<file path="config.mk">
export PLATFORM = ihp-sg13g2
export DESIGN_NAME = wb_arbiter
export DESIGN_NICKNAME = d
export VERILOG_FILES = /design/src/rtl/wb_arbiter_pkg.sv /design/src/rtl/wb_arbiter_rr.sv /design/src/rtl/wb_arbiter.sv
export SDC_FILE = /design/constraint.sdc
export NUM_CORES = 1
export LEC_CHECK = 0
export ABC_AREA = 1
export BUFFER_PORTS_ARGS = -buffer_cell sg13g2_buf_4
export CELL_PAD_IN_SITES_DETAIL_PLACEMENT = 1
export CELL_PAD_IN_SITES_GLOBAL_PLACEMENT = 1
export CORE_ASPECT_RATIO = 1.25
export CORE_MARGIN = 20
export CORE_UTILIZATION = 29
export DETAILED_ROUTE_END_ITERATION = 8
export HOLD_SLACK_MARGIN = 0.03
export PLACE_DENSITY = 0.89
export SKIP_LAST_GASP = 1
export SLEW_MARGIN = 20
export SYNTH_ARGS = -nofsm -noshare
export SYNTH_HDL_FRONTEND = slang
export SYNTH_SLANG_ARGS = --single-unit
</file>
<file path="constraint.sdc">
create_clock -name clk -period 1.81 [get_ports clk]
set_clock_uncertainty 0.15 [all_clocks]
set_input_delay 0.2715 -clock clk [delete_from_list [all_inputs] [get_ports clk]]
set_output_delay 0.2715 -clock clk [all_outputs]
set_load 0.05 [all_outputs]
</file>
<file path="src/rtl/wb_arbiter_pkg.sv">
// Shared execution-side writeback definitions: unit indices, exception codes,
// polarity constants and the default-width writeback record.
package wb_arbiter_pkg;

    localparam int unsigned EXE_UNITS     = 4;
    localparam int unsigned DATA_WIDTH    = 32;
    localparam int unsigned ROB_DEPTH_DEF = 32;
    localparam int unsigned REG_ADDR_W    = 5;
    localparam int unsigned EXP_CODE_W    = 4;

    // Active-low strobes throughout the exe interfaces
    localparam logic ENABLE_  = 1'b0;
    localparam logic DISABLE_ = 1'b1;

    typedef enum logic [1:0] {
        UNIT_IDX_ALU = 2'd0,
        UNIT_IDX_BR  = 2'd1,
        UNIT_IDX_MDU = 2'd2,
        UNIT_IDX_MEM = 2'd3
    } unit_idx_t;

    typedef enum logic [EXP_CODE_W-1:0] {
        EXP_NONE          = 4'd0,
        EXP_I_MISS_ALIGN  = 4'd1,
        EXP_I_FAULT       = 4'd2,
        EXP_ILLEGAL_INST  = 4'd3,
        EXP_LD_MISS_ALIGN = 4'd4,
        EXP_ST_MISS_ALIGN = 4'd5
    } exp_code_t;

    typedef struct packed {
        logic [REG_ADDR_W-1:0]            rd;
        logic [DATA_WIDTH-1:0]            data;
        logic [$clog2(ROB_DEPTH_DEF)-1:0] rob_id;
        logic                             exp_;
        logic [EXP_CODE_W-1:0]            exp_code;
        logic                             pred_miss_;
        logic                             jump_miss_;
    } wb_req_t;

endpackage

</file>
<file path="src/rtl/wb_arbiter_rr.sv">
// Round-robin arbiter: one-hot grant starting the scan at a pointer that moves
// past each winner when updates are enabled. Reused for issue-side select.
module rr_arbiter #(
    parameter int unsigned N = 4
) (
    input  logic         clk,
    input  logic         reset,
    input  logic         en,
    input  logic [N-1:0] req,
    output logic [N-1:0] gnt
);

    localparam int unsigned PW = (N > 1) ? $clog2(N) : 1;

    logic [PW-1:0] ptr;
    logic [PW-1:0] winner;
    logic [PW-1:0] idx;
    logic          found;

    always_comb begin
        gnt    = '0;
        winner = ptr;
        idx    = '0;
        found  = 1'b0;
        for (int unsigned i = 0; i < N; i++) begin
            idx = PW'((32'(ptr) + i) % N);
            if (!found && req[idx]) begin
                found    = 1'b1;
                winner   = idx;
                gnt[idx] = 1'b1;
            end
        end
    end

    always_ff @(posedge clk) begin
        if (reset) begin
            ptr <= '0;
        end else if (en && found) begin
            ptr <= (winner == PW'(N - 1)) ? '0 : winner + PW'(1);
        end
    end

endmodule

</file>
<file path="src/rtl/wb_arbiter.sv">
// Writeback bus arbiter: picks one execution unit per cycle, drives the early
// wakeup combinationally and the full writeback payload one cycle later.
module wb_arbiter
    import wb_arbiter_pkg::*;
#(
    parameter int unsigned UNITS     = EXE_UNITS,
    parameter int unsigned DATA      = DATA_WIDTH,
    parameter int unsigned ROB_DEPTH = ROB_DEPTH_DEF,
    localparam int unsigned ROB      = $clog2(ROB_DEPTH),
    localparam int unsigned RW       = REG_ADDR_W,
    localparam int unsigned EW       = EXP_CODE_W
) (
    input  logic                  clk,
    input  logic                  reset,
    input  logic                  flush_,
    input  logic [UNITS-1:0]      req_e_,
    input  logic [UNITS*RW-1:0]   req_rd,
    input  logic [UNITS*DATA-1:0] req_data,
    input  logic [UNITS*ROB-1:0]  req_rob_id,
    input  logic [UNITS-1:0]      req_exp_,
    input  logic [UNITS*EW-1:0]   req_exp_code,
    input  logic [UNITS-1:0]      req_pred_miss_,
    input  logic [UNITS-1:0]      req_jump_miss_,
    output logic [UNITS-1:0]      gnt,
    output logic                  pre_wb_e_,
    output logic [RW-1:0]         pre_wb_rd,
    output logic                  wb_e_,
    output logic [RW-1:0]         wb_rd,
    output logic [DATA-1:0]       wb_data,
    output logic [ROB-1:0]        wb_rob_id,
    output logic                  wb_exp_,
    output logic [EW-1:0]         wb_exp_code,
    output logic                  wb_pred_miss_,
    output logic                  wb_jump_miss_,
    output logic [UNITS-1:0]      exe_busy
);

    typedef struct packed {
        logic [RW-1:0]   rd;
        logic [DATA-1:0] data;
        logic [ROB-1:0]  rob_id;
        logic            exp_;
        logic [EW-1:0]   exp_code;
        logic            pred_miss_;
        logic            jump_miss_;
    } wb_pl_t;

    logic             arb_en;
    logic [UNITS-1:0] req_act;
    wb_pl_t           sel;
    wb_pl_t           wb_q;
    logic             wb_e_q;

    // Reset and flush both hide requests, so no grant and no pointer movement
    assign arb_en  = !reset && flush_;
    assign req_act = arb_en ? ~req_e_ : '0;

    rr_arbiter #(.N(UNITS)) u_rr (
        .clk   (clk),
        .reset (reset),
        .en    (arb_en),
        .req   (req_act),
        .gnt   (gnt)
    );

    always_comb begin
        sel = '0;
        for (int unsigned u = 0; u < UNITS; u++) begin
            if (gnt[u]) begin
                sel.rd         = req_rd[u*RW +: RW];
                sel.data       = req_data[u*DATA +: DATA];
                sel.rob_id     = req_rob_id[u*ROB +: ROB];
                sel.exp_       = req_exp_[u];
                sel.exp_code   = req_exp_code[u*EW +: EW];
                sel.pred_miss_ = req_pred_miss_[u];
                sel.jump_miss_ = req_jump_miss_[u];
            end
        end
    end

    assign pre_wb_e_ = (|gnt) ? ENABLE_ : DISABLE_;
    assign pre_wb_rd = sel.rd;
    assign exe_busy  = arb_en ? (~req_e_ & ~gnt) : '0;

    // Payload holds while idle; only the strobe drops
    always_ff @(posedge clk) begin
        if (reset) begin
            wb_e_q <= DISABLE_;
            wb_q   <= '0;
            wb_q.exp_       <= DISABLE_;
            wb_q.pred_miss_ <= DISABLE_;
            wb_q.jump_miss_ <= DISABLE_;
        end else if (|gnt) begin
            wb_e_q <= ENABLE_;
            wb_q   <= sel;
        end else begin
            wb_e_q <= DISABLE_;
        end
    end

    assign wb_e_         = flush_ ? wb_e_q : DISABLE_;
    assign wb_rd         = wb_q.rd;
    assign wb_data       = wb_q.data;
    assign wb_rob_id     = wb_q.rob_id;
    assign wb_exp_       = wb_q.exp_;
    assign wb_exp_code   = wb_q.exp_code;
    assign wb_pred_miss_ = wb_q.pred_miss_;
    assign wb_jump_miss_ = wb_q.jump_miss_;

endmodule
</file>
<file path="ihp-sg13g2_excerpts/config.mk">
# Excerpt of ihp-sg13g2/config.mk
# A value set with ?= is a default, which the design's own settings replace.
export DONT_USE_CELLS += \
sg13g2_lgcp_1 \
sg13g2_sighold \
sg13g2_slgcp_1 \
sg13g2_dfrbp_2
export IO_PLACER_V ?= Metal2
export IO_PLACER_H ?= Metal3
export MIN_ROUTING_LAYER    ?= Metal2
export MAX_ROUTING_LAYER    ?= Metal5
</file>
<file path="ihp-sg13g2_excerpts/tech.lef">
# Excerpt of ihp-sg13g2/lef/sg13g2_tech.lef
LAYER Metal2
  TYPE ROUTING ;
  DIRECTION VERTICAL ;
  PITCH 0.48 ;
  WIDTH 0.20 ;
END Metal2
LAYER Metal3
  TYPE ROUTING ;
  DIRECTION HORIZONTAL ;
  PITCH 0.42 ;
  WIDTH 0.20 ;
END Metal3
LAYER Metal4
  TYPE ROUTING ;
  DIRECTION VERTICAL ;
  PITCH 0.48 ;
  WIDTH 0.20 ;
END Metal4
LAYER Metal5
  TYPE ROUTING ;
  DIRECTION HORIZONTAL ;
  PITCH 0.42 ;
  WIDTH 0.20 ;
END Metal5
# Excerpt of ihp-sg13g2/lef/sg13g2_stdcell.lef
SITE CoreSite
  CLASS CORE ;
  SIZE 0.48 BY 3.78 ;
END CoreSite
</file>
<file path="ihp-sg13g2_excerpts/setRC.tcl">
# Excerpt of ihp-sg13g2/setRC.tcl
# Resistance in kohm and capacitance in pF, per um of wire. Final timing uses extracted values instead.
set_layer_rc -layer Metal2 -resistance 2.53519E-03 -capacitance 1.69121E-04
set_layer_rc -layer Metal3 -resistance 1.54329E-03 -capacitance 1.82832E-04
set_layer_rc -layer Metal4 -resistance 6.31424E-04 -capacitance 1.66454E-04
set_layer_rc -layer Metal5 -resistance 6.84051E-04 -capacitance 8.57431E-05
set_wire_rc -signal -resistance 2.07259E-03 -capacitance 1.73072E-04
set_wire_rc -clock -resistance 2.48603E-03 -capacitance 1.44812E-04
</file>
<file path="ihp-sg13g2_excerpts/cells.lib">
/* An excerpt, not the whole library; the values are those that the flow read. It holds, for a
   selection of cell families, the type with the most total area after synthesis of run 1. It also
   covers part of the worst setup path after layout of run 1. Some of that path's arcs have their
   delay table, in full. Everything else is left out. */
/* ihp-sg13g2/lib/sg13g2_stdcell_typ_1p20V_25C.lib */
library (sg13g2_stdcell_typ_1p20V_25C) {
  delay_model : table_lookup;
  capacitive_load_unit (1,pf);
  leakage_power_unit : "1pW";
  time_unit : "1ns";
  voltage_unit : "1V";
  nom_temperature : 25;
  nom_voltage : 1.2;
  operating_conditions (sg13g2_stdcell_typ_1p20V_25C) {
    process : 1;
    temperature : 25;
    voltage : 1.2;
  }
  lu_table_template (TIMING_DELAY_7x7ds1) {
    variable_1 : input_net_transition;
    variable_2 : total_output_net_capacitance;
  }
  cell (sg13g2_a21oi_1) {
    area : 9.072;
    cell_leakage_power : 114.477;
    pin (Y) {
      direction : "output";
      function : "!((A1*A2)+B1)";
    }
    pin (A1) {
      direction : "input";
      capacitance : 0.00301392;
    }
    pin (A2) {
      direction : "input";
      capacitance : 0.00304949;
    }
    pin (B1) {
      direction : "input";
      capacitance : 0.00287829;
    }
  }
  cell (sg13g2_buf_2) {
    area : 9.072;
    pin (X) {
      direction : "output";
      function : "A";
      timing () {
        related_pin : "A";
        timing_sense : positive_unate;
        timing_type : combinational;
        cell_fall (TIMING_DELAY_7x7ds1) {
          index_1 ("0.0186, 0.0966, 0.174, 0.3294, 0.6408, 1.263, 2.5074");
          index_2 ("0.001, 0.0468, 0.078, 0.1296, 0.216, 0.36, 0.6");
          values ( \
            "0.0610477, 0.122568, 0.157706, 0.215185, 0.311077, 0.470558, 0.736255", \
            "0.0973287, 0.160149, 0.195372, 0.252816, 0.348678, 0.508213, 0.773823", \
            "0.121182, 0.185907, 0.221283, 0.278717, 0.374545, 0.533945, 0.799671", \
            "0.154834, 0.224317, 0.259635, 0.317004, 0.4127, 0.572011, 0.837483", \
            "0.200369, 0.278554, 0.314848, 0.371552, 0.466412, 0.625818, 0.890958", \
            "0.25536, 0.348347, 0.386094, 0.442896, 0.537948, 0.696205, 0.961124", \
            "0.323575, 0.436744, 0.478766, 0.539276, 0.635419, 0.794093, 1.05872" \
          );
        }
      }
    }
    pin (A) {
      direction : "input";
      capacitance : 0.00261926;
    }
  }
  cell (sg13g2_buf_8) {
    area : 23.5872;
    cell_leakage_power : 692.69;
    pin (X) {
      direction : "output";
      function : "A";
    }
    pin (A) {
      direction : "input";
      capacitance : 0.00856578;
    }
  }
  cell (sg13g2_dfrbpq_1) {
    area : 48.9888;
    cell_leakage_power : 510.516;
    pin (Q) {
      direction : "output";
      function : "IQ";
    }
    pin (CLK) {
      direction : "input";
      capacitance : 0.00276968;
    }
    pin (D) {
      direction : "input";
      capacitance : 0.00141962;
    }
    pin (RESET_B) {
      direction : "input";
      capacitance : 0.00508666;
    }
    ff (IQ,IQN) {
      clear : "RESET_B'";
      clocked_on : "CLK";
      next_state : "D";
    }
  }
  cell (sg13g2_inv_16) {
    area : 34.4736;
    pin (Y) {
      direction : "output";
      function : "!(A)";
      timing () {
        related_pin : "A";
        timing_sense : negative_unate;
        timing_type : combinational;
        cell_rise (TIMING_DELAY_7x7ds1) {
          index_1 ("0.0186, 0.0966, 0.174, 0.3294, 0.6408, 1.263, 2.5074");
          index_2 ("0.001, 0.3744, 0.624, 1.0368, 1.728, 2.88, 4.8");
          values ( \
            "0.0190126, 0.0883984, 0.131994, 0.203994, 0.324217, 0.524929, 0.858989", \
            "0.0333817, 0.130561, 0.175759, 0.248079, 0.368446, 0.569768, 0.903406", \
            "0.0403469, 0.16409, 0.214698, 0.289905, 0.410885, 0.611486, 0.945659", \
            "0.0485546, 0.216138, 0.279774, 0.367228, 0.496244, 0.699463, 1.03379", \
            "0.0576969, 0.291625, 0.377329, 0.491319, 0.646516, 0.869157, 1.21187", \
            "0.0661356, 0.3888, 0.512028, 0.666893, 0.8744, 1.14959, 1.53698", \
            "0.0705707, 0.51011, 0.684575, 0.908584, 1.19552, 1.56865, 2.06424" \
          );
        }
      }
    }
    pin (A) {
      direction : "input";
      capacitance : 0.0435406;
    }
  }
  cell (sg13g2_nand2_1) {
    area : 7.2576;
    cell_leakage_power : 81.2456;
    pin (Y) {
      direction : "output";
      function : "!(A*B)";
    }
    pin (A) {
      direction : "input";
      capacitance : 0.00288593;
    }
    pin (B) {
      direction : "input";
      capacitance : 0.00297812;
    }
  }
  cell (sg13g2_nor2_1) {
    area : 7.2576;
    cell_leakage_power : 82.9235;
    pin (Y) {
      direction : "output";
      function : "!(A+B)";
    }
    pin (A) {
      direction : "input";
      capacitance : 0.00304068;
    }
    pin (B) {
      direction : "input";
      capacitance : 0.00291906;
    }
  }
}
</file>
* Word-level counts from Yosys, hierarchy flattened
Cells that the tools add are included.
** Operators by class
- Add/subtract/negate cells :: 4
- Order comparisons :: 8
- Equality and inequality tests :: 1
- Multiplexer cells :: 36
- Bitwise gates (word level) :: 6
- Reduce and logical (&&, ||, !) cells :: 14
** Operator list (count)
- $mux 49 :: 4
- $mux 4 :: 6
- $mux 1 :: 14
- $lt 2x3->1 const B :: 4
- $or 4x4->4 :: 3
- $logic_and 1x1->1 :: 9
- $bmux 1 s2 :: 4
- $demux 1 s2 :: 4
- $ge 2x1->1 const B :: 4
- $mux 2 :: 4
- $not 4->4 :: 2
- $add 2x1->2 const B :: 2
- $add 2x2->2 const B :: 2
- $and 4x4->4 :: 1
- $logic_not 1->1 :: 4
- $reduce_or 4->1 :: 1
- $eq 2x2->1 const B :: 1
** Word-level totals
- Flip-flop bits (word level) :: 52
- Bits of input ports :: 203
- Output and inout bits :: 64
- Word-level logic and storage cells :: 78

* Longest topological paths before layout
Gate-level depths: netlist of run 1.
- Word-level depth :: 19
- Gate-level depth with buffers :: 19
- Depth with buffers taken out :: 15

* Cells and area by module
Synthesis of run 1 repeated with hierarchy kept, for this count alone.
** Unflattened totals
- Cells, all modules :: 706
- Area, all modules :: 8678.2 um2
** By module, submodules not included
- wb_arbiter :: instances 1, cells an instance 608, area an instance 7680.4 um2, seq. area each 2449.4 um2
- rr_arbiter :: instances 1, cells an instance 98, area an instance 997.9 um2, seq. area each 98.0 um2

* Worst setup path before layout of run 1
No wires, ideal clock.
- Path type :: input to output
- Start :: in reset
- End :: out exe_busy[2]
- Arrival time :: 1.594 ns
- Data required time :: 1.388 ns
- Setup slack :: -0.206 ns
- Cell stages on the path :: 14
- Path buffers :: 3
- Cells stage by stage :: inv_4 -> nand3b_1 -> inv_1 -> nand2_2 -> nand3_1 -> nand3_1 -> buf_8 -> nand2_2 -> nand2_1 -> nand2_1 -> nand2_1 -> buf_8 -> buf_2 -> nor2_1
** Between the ends
- Longest elaborated chain between the ends :: 18
- Elaborated cells between the ends (all ways) :: 30
- Classes of those cells :: mux: 17; bitwise: 5; reduce/logical: 8
** Ends and longest elaborated chain
- start, declared :: line wb_arbiter.sv:14 : input logic reset,
- $logic_not 1->1 (*) :: line wb_arbiter.sv:55 : assign arb_en = !reset && flush_;
- $logic_and 1x1->1 (*) :: line wb_arbiter.sv:55
- $mux 4 (*) :: line wb_arbiter.sv:56 : assign req_act = arb_en ? ~req_e_ : '0;
- $bmux 1 s2 :: line wb_arbiter_rr.sv:27 : if (!found && req[idx]) begin
- $mux 1 (implied by the code) :: line wb_arbiter_rr.sv:27
- $mux 1 :: line wb_arbiter_rr.sv:27
- $logic_not 1->1 :: line wb_arbiter_rr.sv:27
- $logic_and 1x1->1 :: line wb_arbiter_rr.sv:27
- (+3 left out)
- $mux 1 :: line wb_arbiter_rr.sv:27
- $logic_not 1->1 :: line wb_arbiter_rr.sv:27
- $logic_and 1x1->1 :: line wb_arbiter_rr.sv:27
- $mux 4 (*) :: line wb_arbiter_rr.sv:27
- net gnt[2] :: line wb_arbiter.sv:24 : output logic [UNITS-1:0] gnt,
- $not 4->4 (*) :: line wb_arbiter.sv:83 : assign exe_busy = arb_en ? (~req_e_ & ~gnt) : '0;
- $and 4x4->4 (*) :: line wb_arbiter.sv:83
- $mux 4 (*) :: line wb_arbiter.sv:83
- end, declared :: line wb_arbiter.sv:35 : output logic [UNITS-1:0] exe_busy
Mark *: on every way through the listed nets, which the timed path passes. The rest lies on a longest branch. The select of a mux whose other input is x is not followed.

* Final worst setup path of run 1
- Start :: in reset
- End :: out pre_wb_rd[1]
** Between the ends
- Longest elaborated chain between the ends :: 19
- Elaborated cells between the ends (all ways) :: 31
- Classes of those cells :: mux: 20; bitwise: 3; reduce/logical: 8
** Ends and longest elaborated chain
- $logic_not 1->1 (*) :: line wb_arbiter.sv:55
- $logic_and 1x1->1 (*) :: line wb_arbiter.sv:55
- $mux 4 (*) :: line wb_arbiter.sv:56
- $bmux 1 s2 :: line wb_arbiter_rr.sv:27
- $mux 1 (implied by the code) :: line wb_arbiter_rr.sv:27
- $mux 1 :: line wb_arbiter_rr.sv:27
- $logic_not 1->1 :: line wb_arbiter_rr.sv:27
- $logic_and 1x1->1 :: line wb_arbiter_rr.sv:27
- $mux 1 :: line wb_arbiter_rr.sv:27
- $logic_not 1->1 :: line wb_arbiter_rr.sv:27
- $logic_and 1x1->1 :: line wb_arbiter_rr.sv:27
- $mux 1 :: line wb_arbiter_rr.sv:27
- $logic_not 1->1 :: line wb_arbiter_rr.sv:27
- $logic_and 1x1->1 :: line wb_arbiter_rr.sv:27
- $mux 4 (*) :: line wb_arbiter_rr.sv:27
- $mux 49 (3 in series) :: line wb_arbiter.sv:69 : if (gnt[u]) begin
- $mux 49 (*) :: line wb_arbiter.sv:69
- end, declared :: line wb_arbiter.sv:26 : output logic [RW-1:0] pre_wb_rd,
Mark *: on every way between the ends. The rest lies on a longest branch, timed or not. The select of a mux whose other input is x is not followed.

* The excerpt's cells in the synthesized netlist of run 1
** Instances and area
- dfrbpq_1 :: count 52, total area 2547.4 um2
- nand2_1 :: count 323, total area 2344.2 um2
- a21oi_1 :: count 49, total area 444.5 um2
- nor2_1 :: count 60, total area 435.5 um2
- buf_8 :: count 16, total area 377.4 um2
- buf_2 :: count 18, total area 163.3 um2
- types not in the excerpt (14) :: count 117, total area 1074.1 um2
- all cells :: count 635, total area 7386.4 um2

* Worst setup path after layout of run 1, arc by arc
Loads are pin plus wire capacitance. Wire resistance can move a delay away from a plain table lookup.
** Start of the path
- Path type :: input to output
- Arrival at the input port :: 0.2715 ns
** Arc by arc
- buf_16 :: pins A -> X, transitions fall -> fall, wire delay to the input 0.0004 ns, slew at the input 0.0008 ns, fanout 2, output load 0.0550 pF, cell delay 0.0639 ns
- inv_16 :: pins A -> Y, transitions fall -> rise, wire delay to the input 0.0010 ns, slew at the input 0.0251 ns, fanout 6, output load 0.0343 pF, cell delay 0.0264 ns
- nand3b_1 :: pins B -> Y, transitions rise -> fall, wire delay to the input 0.0009 ns, slew at the input 0.0186 ns, fanout 2, output load 0.0090 pF, cell delay 0.1047 ns
- buf_1 :: pins A -> X, transitions fall -> fall, wire delay to the input 0.0001 ns, slew at the input 0.0969 ns, fanout 1, output load 0.0132 pF, cell delay 0.1162 ns
- nand2_2 :: pins B -> Y, transitions fall -> rise, wire delay to the input 0.0003 ns, slew at the input 0.0506 ns, fanout 1, output load 0.0069 pF, cell delay 0.0440 ns
- nand2_2 :: pins B -> Y, transitions rise -> fall, wire delay to the input 0.0000 ns, slew at the input 0.0329 ns, fanout 2, output load 0.0133 pF, cell delay 0.0652 ns
- nand2_2 :: pins A -> Y, transitions fall -> rise, wire delay to the input 0.0002 ns, slew at the input 0.0549 ns, fanout 2, output load 0.0185 pF, cell delay 0.0586 ns
- nand2_2 :: pins A -> Y, transitions rise -> fall, wire delay to the input 0.0004 ns, slew at the input 0.0617 ns, fanout 2, output load 0.0113 pF, cell delay 0.0644 ns
- buf_2 :: pins A -> X, transitions fall -> fall, wire delay to the input 0.0001 ns, slew at the input 0.0507 ns, fanout 2, output load 0.0138 pF, cell delay 0.0932 ns
- buf_1 :: pins A -> X, transitions fall -> fall, wire delay to the input 0.0003 ns, slew at the input 0.0339 ns, fanout 1, output load 0.0097 pF, cell delay 0.0806 ns
- nand4_1 :: pins A -> Y, transitions fall -> rise, wire delay to the input 0.0002 ns, slew at the input 0.0390 ns, fanout 2, output load 0.0138 pF, cell delay 0.0726 ns
- buf_1 :: pins A -> X, transitions rise -> rise, wire delay to the input 0.0003 ns, slew at the input 0.0801 ns, fanout 1, output load 0.0093 pF, cell delay 0.1005 ns
- nand2_2 :: pins B -> Y, transitions rise -> fall, wire delay to the input 0.0001 ns, slew at the input 0.0480 ns, fanout 1, output load 0.0166 pF, cell delay 0.0780 ns
- nand2_2 :: pins A -> Y, transitions fall -> rise, wire delay to the input 0.0004 ns, slew at the input 0.0655 ns, fanout 1, output load 0.0106 pF, cell delay 0.0484 ns
- nand2_2 :: pins B -> Y, transitions rise -> fall, wire delay to the input 0.0002 ns, slew at the input 0.0416 ns, fanout 5, output load 0.0416 pF, cell delay 0.1318 ns
- buf_8 :: pins A -> X, transitions fall -> fall, wire delay to the input 0.0007 ns, slew at the input 0.1390 ns, fanout 4, output load 0.0243 pF, cell delay 0.1222 ns
- nand2_2 :: pins A -> Y, transitions fall -> rise, wire delay to the input 0.0002 ns, slew at the input 0.0288 ns, fanout 1, output load 0.0070 pF, cell delay 0.0320 ns
- nand2_2 :: pins A -> Y, transitions rise -> fall, wire delay to the input 0.0001 ns, slew at the input 0.0272 ns, fanout 1, output load 0.0154 pF, cell delay 0.0624 ns
- nor2_2 :: pins B -> Y, transitions fall -> rise, wire delay to the input 0.0004 ns, slew at the input 0.0583 ns, fanout 2, output load 0.0207 pF, cell delay 0.1073 ns
- inv_2 :: pins A -> Y, transitions rise -> fall, wire delay to the input 0.0005 ns, slew at the input 0.1047 ns, fanout 1, output load 0.0101 pF, cell delay 0.0521 ns
- buf_8 :: pins A -> X, transitions fall -> fall, wire delay to the input 0.0001 ns, slew at the input 0.0348 ns, fanout 1, output load 0.0586 pF, cell delay 0.0903 ns
** At the end point
- Arrival time :: 1.8945 ns
- Data required time :: 1.3885 ns
- Setup slack :: -0.5060 ns

==> impl_results.md, run 1 <==
* Routed WL at 32000 um
* Area Growth Syn to Fin at 90.0%
* Tmin final at 2.32 ns
* Synth area leaders: dfrbpq_1 34%, nand2_1 32%, nand3_1 7.6%, a21oi_1 6.0%, nor2_1 5.9%
* Leading area contributor after synthesis: dfrbpq_1
* Setup ws final at -0.506 ns
* Initial Util at 29.8%
* Critical path fanouts, max at 6
* Cell count after synthesis at 635
* Port Buffers at ~270
* WS Path Type: input pin to output port
* Most common cell after layout, fill and taps aside: nand2_1
* Vias in the first global route at 5858
* Root Driver: buf_8
* Die Ht at roughly 220 um
* Core area at 24800 um^2
* CTS tree: built
* Die X at 183 um
* CTS H-tree depth at 3
* Clk sink count at 52
* Min-Delay Path Class: flip-flop to flip-flop
* DR WL Metal4 at 1450 um
* Data arrival, critical path at 1.89 ns
* Worst Path Required at 1.39 ns
* Deepest clock path buffer count at 2
* Yosys cell types at 20
* Max-fanout violation count at 0
* Seq cells post-synth at 52
* CP Launch Type: input pin
* Remaining DRCs at 0
* Initial DRC count at 279
* Setup TNS at -25.56 ns
* Period utilization at 128%
* Antenna Nets Post-Route at 0
* Total grt overflow at 0
* Std cell rows at 46
* Non-Filler Instances at 1083
* CTS Hold Bufs at 0
* Worst Tran Pin Value at 0.182 ns
* Die footprint at 39900 um^2
* Synth warn at 1
* Outcome: finished, violations left
* Metal2 Routed Length at roughly 19000 um
* # setup viols final at 66
* Area share of the largest cell type after synthesis at between 30% and 40%
* CTS buffer count at 9
* Slew HR at 92.8%
* Post-placement cell area at 12400 um^2
* Initial antenna violation count at 0
* Largest net degree at the start of global routing at 9
* DRT Pass-1 Iters at 4
* First-pass GRT wire length at 45900 um
* WL/cell at a little under 30 um
* Final Util at a little under three fifths
* Skew-Pair Late Insertion Delay at 0.18 ns
* Via Count at between 5000 and 6000
* WL Metal3 at 11600 um
* Antenna diodes at 0
* Worst Setup End Kind: output port
* MaxCap Viol Count at 0
* Final max-slew violation count at 0
* Placed Cells at 1016
* Io pins at 267
* FILL cells at around 1800
* N_taps at 0
* GRT Total Usage at 10.4%
* HPWL after DPL at 24800 um
* Reg clk slew, reported paths at roughly 0.030 ns
* Gpl congestion at ~0.60
* Post-route cell area at 14000 um^2
* Peak Freq at 432 MHz
* Sequential area share after synthesis at 34.5%
* Most frequent cells in the layout: 286 x nand2_1, 254 x buf_4, 91 x buf_1
* Synthesized cell area at roughly 7400 um^2
* Vias per cell at around 5.2
* Final hold violation count at 0
* Failing checks: setup timing
* Ratio of cells with drive above 1 in the final layout at 39.3%
* Fin nets at 1284
* RSZ-0062 raised after global routing: true
* Syn_area_per_cell at 11.6 um^2
Yosys cell counts, drive strengths merged:
cell type and number:
inv 14, nand3b 3, tiehi 1, and2 3
xnor2 1, nand3 62, buf 49, a21oi 49
nor2b 2, nor2 62, nand2b 3, nand4 3
dfrbpq 52, nand2 331
kinds of logic after synthesis:
group                  after synthesis  share of synthesized area, %
AND/OR/NAND/NOR                    469                          48.7
buffers and inverters               63                          10.5
flip-flops                          52                          34.5
AO/OA/AOI/OAI                       49                          6.02
XOR/XNOR                             1                         0.197
other                                1                        0.0983
layout make-up:
class                           count  area, um^2  area share [%]
Sequential cell                    52        2550            18.2
Inverter                           14         140           0.996
Clock buffer                        9         212            1.51
Multi-Input combinational cell    519        4250            30.3
Timing Repair Buffer              433        6480            46.2
Clock inverter                      4        21.8           0.155
Tie cell                           52         377            2.69
through the flow:
stage | worst slack (ns) | hold slack, ns
floorplan | -0.0385 | 0.223
global placement | -0.239 | 0.151
detailed placement | -0.355 | 0.155
CTS | -0.258 | 0.161
global route | -0.590 | 0.178
finish | -0.506 | 0.157
repair_timing:
item                                    in CTS  in global routing
pin swaps                                   72                 19
endpoints found under the hold margin        0                  0
endpoints found under the setup margin      65                 66
setup buffers                               56                 13
resized for setup                          116                 20
per-layer routing:
metal	vias to the layer above	share of wire (%)	track usage, %
Metal5	-	0.075	0
Metal2	2617	59	30.1
Metal1	2870	-	-
Metal4	5	4.5	0.0784
Metal3	165	36	13.4
sequential cells by signal, indices dropped and copies added (netlist names):
register / flops
wb_data: 32
wb_jump_miss_: 1
wb_exp_: 1
wb_rd: 5
wb_pred_miss_: 1
wb_rob_id: 5
u_rr.ptr: 2
wb_e_q: 1
wb_exp_code: 4
worst max-delay path, stage by stage:
cell	delay [ns]
buf_16	0.06
inv_16	0.03
nand3b_1	0.10
buf_1	0.12
nand2_2	0.04
nand2_2	0.07
nand2_2	0.06
nand2_2	0.06
buf_2	0.09
buf_1	0.08
nand4_1	0.07
buf_1	0.10
nand2_2	0.08
nand2_2	0.05
nand2_2	0.13
buf_8	0.12
nand2_2	0.03
nand2_2	0.06
nor2_2	0.11
inv_2	0.05
buf_8	0.09
path summary, 6_finish.rpt:
kind	from	to	slack, ns	cells after the start
min	wb_data[28]	wb_data[28]	0.16	2
min reg2reg	wb_data[28]	wb_data[28]	0.16	2
max reg2reg	u_rr.ptr[0]	wb_data[1]	-0.37	20
max	reset	pre_wb_rd[1]	-0.51	21
Power of run 1 is left out: the tool's default activity adds up to more than one toggle a clock period on the data nets, which glitch-free logic cannot reach.
==> run 2, diff against run 1 <==
--- a/config.mk
+++ b/config.mk
@@ -11,12 +11,14 @@
 export CELL_PAD_IN_SITES_GLOBAL_PLACEMENT = 1
 export CORE_ASPECT_RATIO = 1.25
 export CORE_MARGIN = 20
-export CORE_UTILIZATION = 29
+export CORE_UTILIZATION = 32
 export DETAILED_ROUTE_END_ITERATION = 8
 export HOLD_SLACK_MARGIN = 0.03
-export PLACE_DENSITY = 0.89
+export MAX_ROUTING_LAYER = Metal4
+export PLACE_DENSITY = 0.91
 export SKIP_LAST_GASP = 1
 export SLEW_MARGIN = 20
 export SYNTH_ARGS = -nofsm -noshare
 export SYNTH_HDL_FRONTEND = slang
+export SYNTH_HIERARCHICAL = 1
 export SYNTH_SLANG_ARGS = --single-unit
==> constraint.sdc (replaced) <==
create_clock -name clk -period 1.81 [get_ports clk]
set_clock_uncertainty 0.15 [all_clocks]
set_input_delay 0.0905 -clock clk [delete_from_list [all_inputs] [get_ports clk]]
set_output_delay 0.0905 -clock clk [all_outputs]
set_load 0.05 [all_outputs]
==> run 2 against run 1 <==
Compared with the run above:
- the run still ends with setup timing unresolved
- synthesized area rose by 17%
- final area rose by 5.0%
- largest cell class unchanged
- final cell count rose by 6.2%
- critical endpoint is now pre_wb_rd[4]
- fmax rose by 12%
==> impl_results.md, run 2 <==
* Final max-slew violation count at 0
* Cell count after synthesis at 706
* MaxCap Viol Count at 0
* Post-route cell area at 14700 um^2
* Clk sink count at 52
* Die X at 187 um
* Outcome: finished, violations left
* Vias per cell at 5.24
* Total power at 0.00672 W
* CTS buffer count at 9
* Gpl congestion at 0.726
* Largest register FFs at 32
* Reg clk slew, reported paths at about 0.04 ns
* GRT Total Usage at 14.4%
* # setup viols final at 63
* Sequential area share after synthesis at 29.4%
* Yosys cell types at 29
* Data arrival, critical path at ~1.8 ns
* Vias in the first global route at 6294
* CTS H-tree depth at 3
* Ratio of cells with drive above 1 in the final layout at 43.4%
* Skew-Pair Late Insertion Delay at 0.18 ns
* Via Count at roughly 6000
* RSZ-0062 raised after global routing: true
* Top post-synthesis cells by count: 169 x nand2_1, 102 x nand3_1, 55 x a21oi_1
* Area share of the largest cell type after synthesis at between 20 and 30%
* Routed WL at ~33000 um
* Hold Slack at 0.0416 ns
* R2R Setup Slk at -0.24 ns
* Setup ws final at -0.253 ns
* Deepest clock path buffer count at 2
* Initial Util at 32.6%
* Seq cells post-synth at 52
* Worst setup path startpoint: u_rr/ptr[0]
* Max-fanout violation count at 0
* Synthesized cell area at 8680 um^2
* Largest net degree at the start of global routing at 9
* CP peak stage delay at 0.23 ns
* Root Driver: buf_8
* Period utilization at 114%
* Peak Freq at 485 MHz
* Post-placement cell area at 13600 um^2
* Non-Filler Instances at 1150
* Io pins at 267
* Std cell rows at 48
* WL/cell at just under 30 um
* Synth area leaders: dfrbpq_1 29%, nand2_1 14%, nand3_1 11%, nand2_2 6.4%, nor2b_2 6.1%
* CP most frequent cell: nand2_1
* Worst Tran Pin Value at 0.267 ns
* FILL cells at 1995
* Area Growth Syn to Fin at 69.7%
* HPWL after DPL at between 20000 and 30000 um
* Final hold violation count at 0
* CP Launch Type: flip-flop
* Most frequent cells in the layout: 271 x buf_4, 149 x nand2_1, 102 x nand3_1
* Peak VDD IR at about 9.5 mV
* Initial DRC count at 349
* Critical-path cell list: buf_2 > xnor2_1 > nand2_1 > nand2_2 > nand3_1 > inv_1 > buf_1 > nand2_1 > nand3_1 > buf_2 > buf_1 > buf_4 > nand2_1 > nand2_2 > buf_8
* Min-Delay Startpoint: req_data[110]
* Initial antenna violation count at 0
* N_taps at 0
* Failing checks: setup timing
* Most common cell after layout, fill and taps aside: buf_4
* DRT Pass-1 Iters at 4
* Worst Path Required at 1.57 ns
* Antenna diodes at 0
* Pwr dens at 456 nW/um^2
* Tmin final at 2.06 ns
* Min-Delay Path Class: input pin to flip-flop
* Die Ht at 224 um
* WS Path Type: flip-flop to output port
* Placed Cells at 1087
* Fin nets at 1348
* Top-count cell post-synth: nand2_1
* Worst Setup End Kind: output port
* Leading area contributor after synthesis: dfrbpq_1
* Synth warn at 4
* Worst path slowest cell: dfrbpq_2
* Die footprint at approximately 42000 um^2
* Remaining DRCs at 0
* Port Buffers at 266
* Leakage at 750 nW
* Core area at 26600 um^2
* Syn_area_per_cell at roughly 12 um^2
* First-pass GRT wire length at 48700 um
* Slew HR at 89.3%
* Dominant synthesized flop cell: dfrbpq_1
* Reg2reg start: u_rr/ptr[0]
* Antenna Nets Post-Route at 0
* Total grt overflow at 0
* Final Util at around 55%
* CTS tree: built
* Critical path fanouts, max at 8
==> run 2: changes by cell type in the layout (fill, tap and decap cells not counted), moves of 10 or more <==
cell           delta
nor2b_2          +41
o21ai_1          +21
nand2_1         -137
buf_8            -12
buf_4            +17
dlygate4sd3_1    +10
nand3_1          +40
nand2_2          +26
buf_16           -11
inv_1            +17
nor2_1           -40
nand2b_1         +47
nor2b_1          +39
==> run 2: cell type report <==
cell class                      count  area, um^2  area share (%)
Inverter                           31         227            1.54
Timing Repair Buffer              434        6100            41.4
Tie cell                           52         377            2.56
Clock buffer                       12         234            1.59
Sequential cell                    52        2550            17.3
Multi-Input combinational cell    565        5220            35.4
Clock inverter                      4        21.8           0.148
==> run 2: where the power goes <==
group	switching, W	internal [W]	total (W)
Clock	0.000315	0.000392	0.000707
Sequential	0.000137	0.00198	0.00212
Combinational	0.00208	0.00181	0.00389
==> run 2: routing by layer <==
metal / vias to the layer above / routed length (um) / GRT usage, %
Metal1: 3126 / - / -
Metal2: 2739 / 19700 / 29.7
Metal3: 157 / 11800 / 13.4
Metal4: 0 / 1720 / 0.563
Metal5: - / 0 / -
==> run 2: timing repair <==
item                                    in CTS  in global routing
gates cloned                                 0                  0
gates resized for setup                     60                 28
pin swaps                                   12                 19
hold buffers                                10                  0
setup buffers                               36                 10
endpoints found under the setup margin      63                 65
hold endpoints to repair                     8                  0
==> run 2: cell families after synthesis <==
family / after synthesis / synth area share (%)
xor gates and xnor gates: 2 / 0.335
buffers and inverters: 87 / 12.1
and+or+nand+nor: 483 / 49.5
other: 2 / 0.167
DFF: 52 / 29.4
AOI/OAI and AO/OA: 80 / 8.53
==> run 2: critical path, delay by kind of cell, from the launching register on <==
| kind | cells | cell delay, ns |
|---|---|---|
| XOR/XNOR | 1 | 0.11 |
| flip-flops | 1 | 0.23 |
| AND/OR/NAND/NOR | 7 | 0.55 |
| buffers and inverters | 7 | 0.77 |
==> run 2: final timing paths <==
kind | to | depth (start not counted)
hold reg to reg | wb_data[20] | 2
hold / removal | wb_data[14] | 5
setup / recovery | pre_wb_rd[4] | 15
setup reg to reg | wb_data[27] | 17
==> run 2: stage by stage <==
| step | TNS (ns) | worst slack (ns) |
|---|---|---|
| CTS | -7.92 | -0.214 |
| detailed placement | -10.95 | -0.245 |
| global route | -18.46 | -0.398 |
| finish | -10.20 | -0.253 |
| floorplan | -21.67 | -0.398 |
| global placement | -6.71 | -0.182 |
Note: power is estimated with default switching activity, not from simulation.
==> run 3, diff against run 2 <==
==> constraint.sdc (replaced) <==
create_clock -name clk -period 1.81 [get_ports clk]
set_clock_uncertainty 0.15 [all_clocks]
set_input_delay 0.2715 -clock clk [delete_from_list [all_inputs] [get_ports clk]]
set_output_delay 0.2715 -clock clk [all_outputs]
set_load 0.05 [all_outputs]
==> run 3 against run 2 <==
Compared with the run above:
- the run still ends with setup timing unresolved
- core utilization is 3.4 points higher
- hold slack improved by 0.096 ns
- flip-flop and latch count is the same
- global-route usage up 2.1 points
- sequential power about the same
- total power up 9.3%
==> impl_results.md, run 3 (synthesis gave the netlist of run 2 again) <==
* Vias in the first global route at 6776
* Std cell rows at 48
* WL/cell at 32.1 um
* Skew-Pair Late Insertion Delay at ~0.19 ns
* Final Util at 58.7%
* Initial Util at 32.6%
* Worst Setup End Kind: output port
* Die footprint at between 40000 and 50000 um^2
* Post-route cell area at between 15000 and 20000 um^2
* Total grt overflow at 0
* Max-fanout violation count at 0
* MaxCap Viol Count at 0
* Most frequent cells in the layout: 265 x buf_4, 151 x nand2_1, 124 x buf_1
* Tmin final at 2.50 ns
* Comb power frac at 61.5%
* CTS tree: built
* Slew HR at 90.6%
* Worst slack, placed at -0.545 ns
* WL Metal3 at 12300 um
* CP peak stage delay at roughly 0.15 ns
* Sw frac at 37.7%
* First-pass GRT wire length at approximately 55000 um
* Worst Path Required at 1.39 ns
* DR WL Metal4 at approximately 3600 um
* N_taps at 0
* RSZ-0062 raised after global routing: true
* Metal2 Routed Length at 22400 um
* Die X at 187 um
* Failing checks: setup timing
* CTS buffer count at 9
* Data arrival, critical path at ~2.1 ns
* CTS H-tree depth at 3
* CP most frequent cell: nand2_2
* Antenna diodes at 0
* Sw Pwr at 0.00277 W
* Final hold violation count at 0
* Critical-path cell list: buf_16 > inv_8 > nor2_2 > inv_4 > nor2_2 > nand2_2 > inv_2 > nor2_2 > nand2_2 > nand2_2 > nand3_1 > buf_4 > inv_1 > buf_1 > nand2_1 > nand4_1 > buf_4 > buf_1 > a21oi_2 > o21ai_1 > nand2b_1 > nand2_2 > buf_8
* Sequential Power Share at around 29%
* Final max-slew violation count at 0
* Ratio of cells with drive above 1 in the final layout at 44.4%
* WS Path Type: input pin to output port
* Largest net degree at the start of global routing at 9
* Hold Slack at 0.138 ns
* Core area at 26600 um^2
* DRT Pass-1 Iters at 4
* Deepest clock path buffer count at 2
* Worst Tran Pin Value at 0.237 ns
* # setup viols final at 65
* Worst path slowest cell: nand4_1
* Pwr dens at between 400 and 500 nW/um^2
* Die Ht at roughly 220 um
* Power share of the clock group at 9.5%
* Setup ws final at -0.686 ns
* Largest register FFs at 32
* Internal power at 0.00457 W
* Io pins at 267
* Leakage at 704 nW
* Peak Freq at 401 MHz
* HPWL after DPL at ~28000 um
* Antenna Nets Post-Route at 0
* Routed WL at 38300 um
* Initial antenna violation count at 0
* Area Growth Syn to Fin at 80.3%
* Outcome: finished, violations left
* Min-Delay Path Class: input pin to flip-flop
* Initial DRC count at 471
* Peak VDD IR at between 9 and 10 mV
* Post-placement cell area at 14000 um^2
* Vias per cell at between 5 and 6
* Clk sink count at 52
* Most common cell after layout, fill and taps aside: buf_4
* Period utilization at 138%
* Critical path fanouts, max at 6
* Setup TNS at -37.09 ns
* Remaining DRCs at 0
* CTS Hold Bufs at 0
* Gpl congestion at 0.703
* FILL cells at about 2000
* Worst path top cell family by delay: simple AND/OR/NAND/NOR gates
* Port Buffers at 266
* Buf/Inv on CP at 10
* GRT Total Usage at 16.5%
* Reg clk slew, reported paths at 0.04 ns
* Via Count at 6634
* Fin nets at 1395
* Root Driver: buf_8
* CP Launch Type: input pin
-- run 3: repair_timing --
| action | 4_1_cts | 5_1_grt |
|---|---|---|
| setup buffers | 78 | 20 |
| resized for setup | 92 | 27 |
| pin swaps | 24 | 14 |
| setup endpoints to repair | 64 | 65 |
-- run 3: per-stage QoR --
step                      instances  total power (W)
after floorplan                 756          0.00448
after global placement         1105          0.00577
after detailed placement       1105          0.00587
after CTS                      1186          0.00720
after global routing           1194          0.00774
final                          1194          0.00735
-- run 3: per-layer routing --
| metal | GRT usage (%) | part of all wire, % | up-vias |
|---|---|---|---|
| Metal5 | - | 0 | - |
| Metal1 | - | - | 3209 |
| Metal4 | 2.26 | 9.5 | 0 |
| Metal2 | 34.4 | 58 | 3095 |
| Metal3 | 13.7 | 32 | 330 |
-- run 3: worst paths after layout --
| kind | startpoint | end | slack, ns | depth (start not counted) |
|---|---|---|---|---|
| worst min register to register | wb_data[20] | wb_data[20] | 0.15 | 2 |
| worst max register to register | u_rr/ptr[0] | u_rr/ptr[1] | -0.62 | 22 |
| worst min-delay path | req_jump_miss_[3] | wb_jump_miss_ | 0.14 | 3 |
| worst max-delay path | flush_ | pre_wb_rd[1] | -0.69 | 23 |
-- run 3: worst min-delay path, cell delays in order --
cell and delay, ns:
buf_4 0.06, nand2_1 0.04, nand3_1 0.07
-- run 3: cell type report --
| type | count | area, um^2 | area share [%] |
|---|---|---|---|
| Timing Repair Buffer | 481 | 6960 | 44.5 |
| Clock buffer | 9 | 212 | 1.36 |
| Sequential cell | 52 | 2550 | 16.3 |
| Multi-Input combinational cell | 565 | 5290 | 33.8 |
| Clock inverter | 4 | 21.8 | 0.139 |
| Tie cell | 52 | 377 | 2.41 |
| Inverter | 31 | 234 | 1.50 |
-- run 3: power groups by stage --
stage	clock network [W]	registers [W]	logic (W)
6_report	0.000700	0.00213	0.00452
5_1_grt	0.000768	0.00215	0.00482
4_1_cts	0.000717	0.00213	0.00435
3_5_place_dp	0	0.00214	0.00373
3_3_place_gp	0	0.00213	0.00365
2_1_floorplan	0	0.00260	0.00188
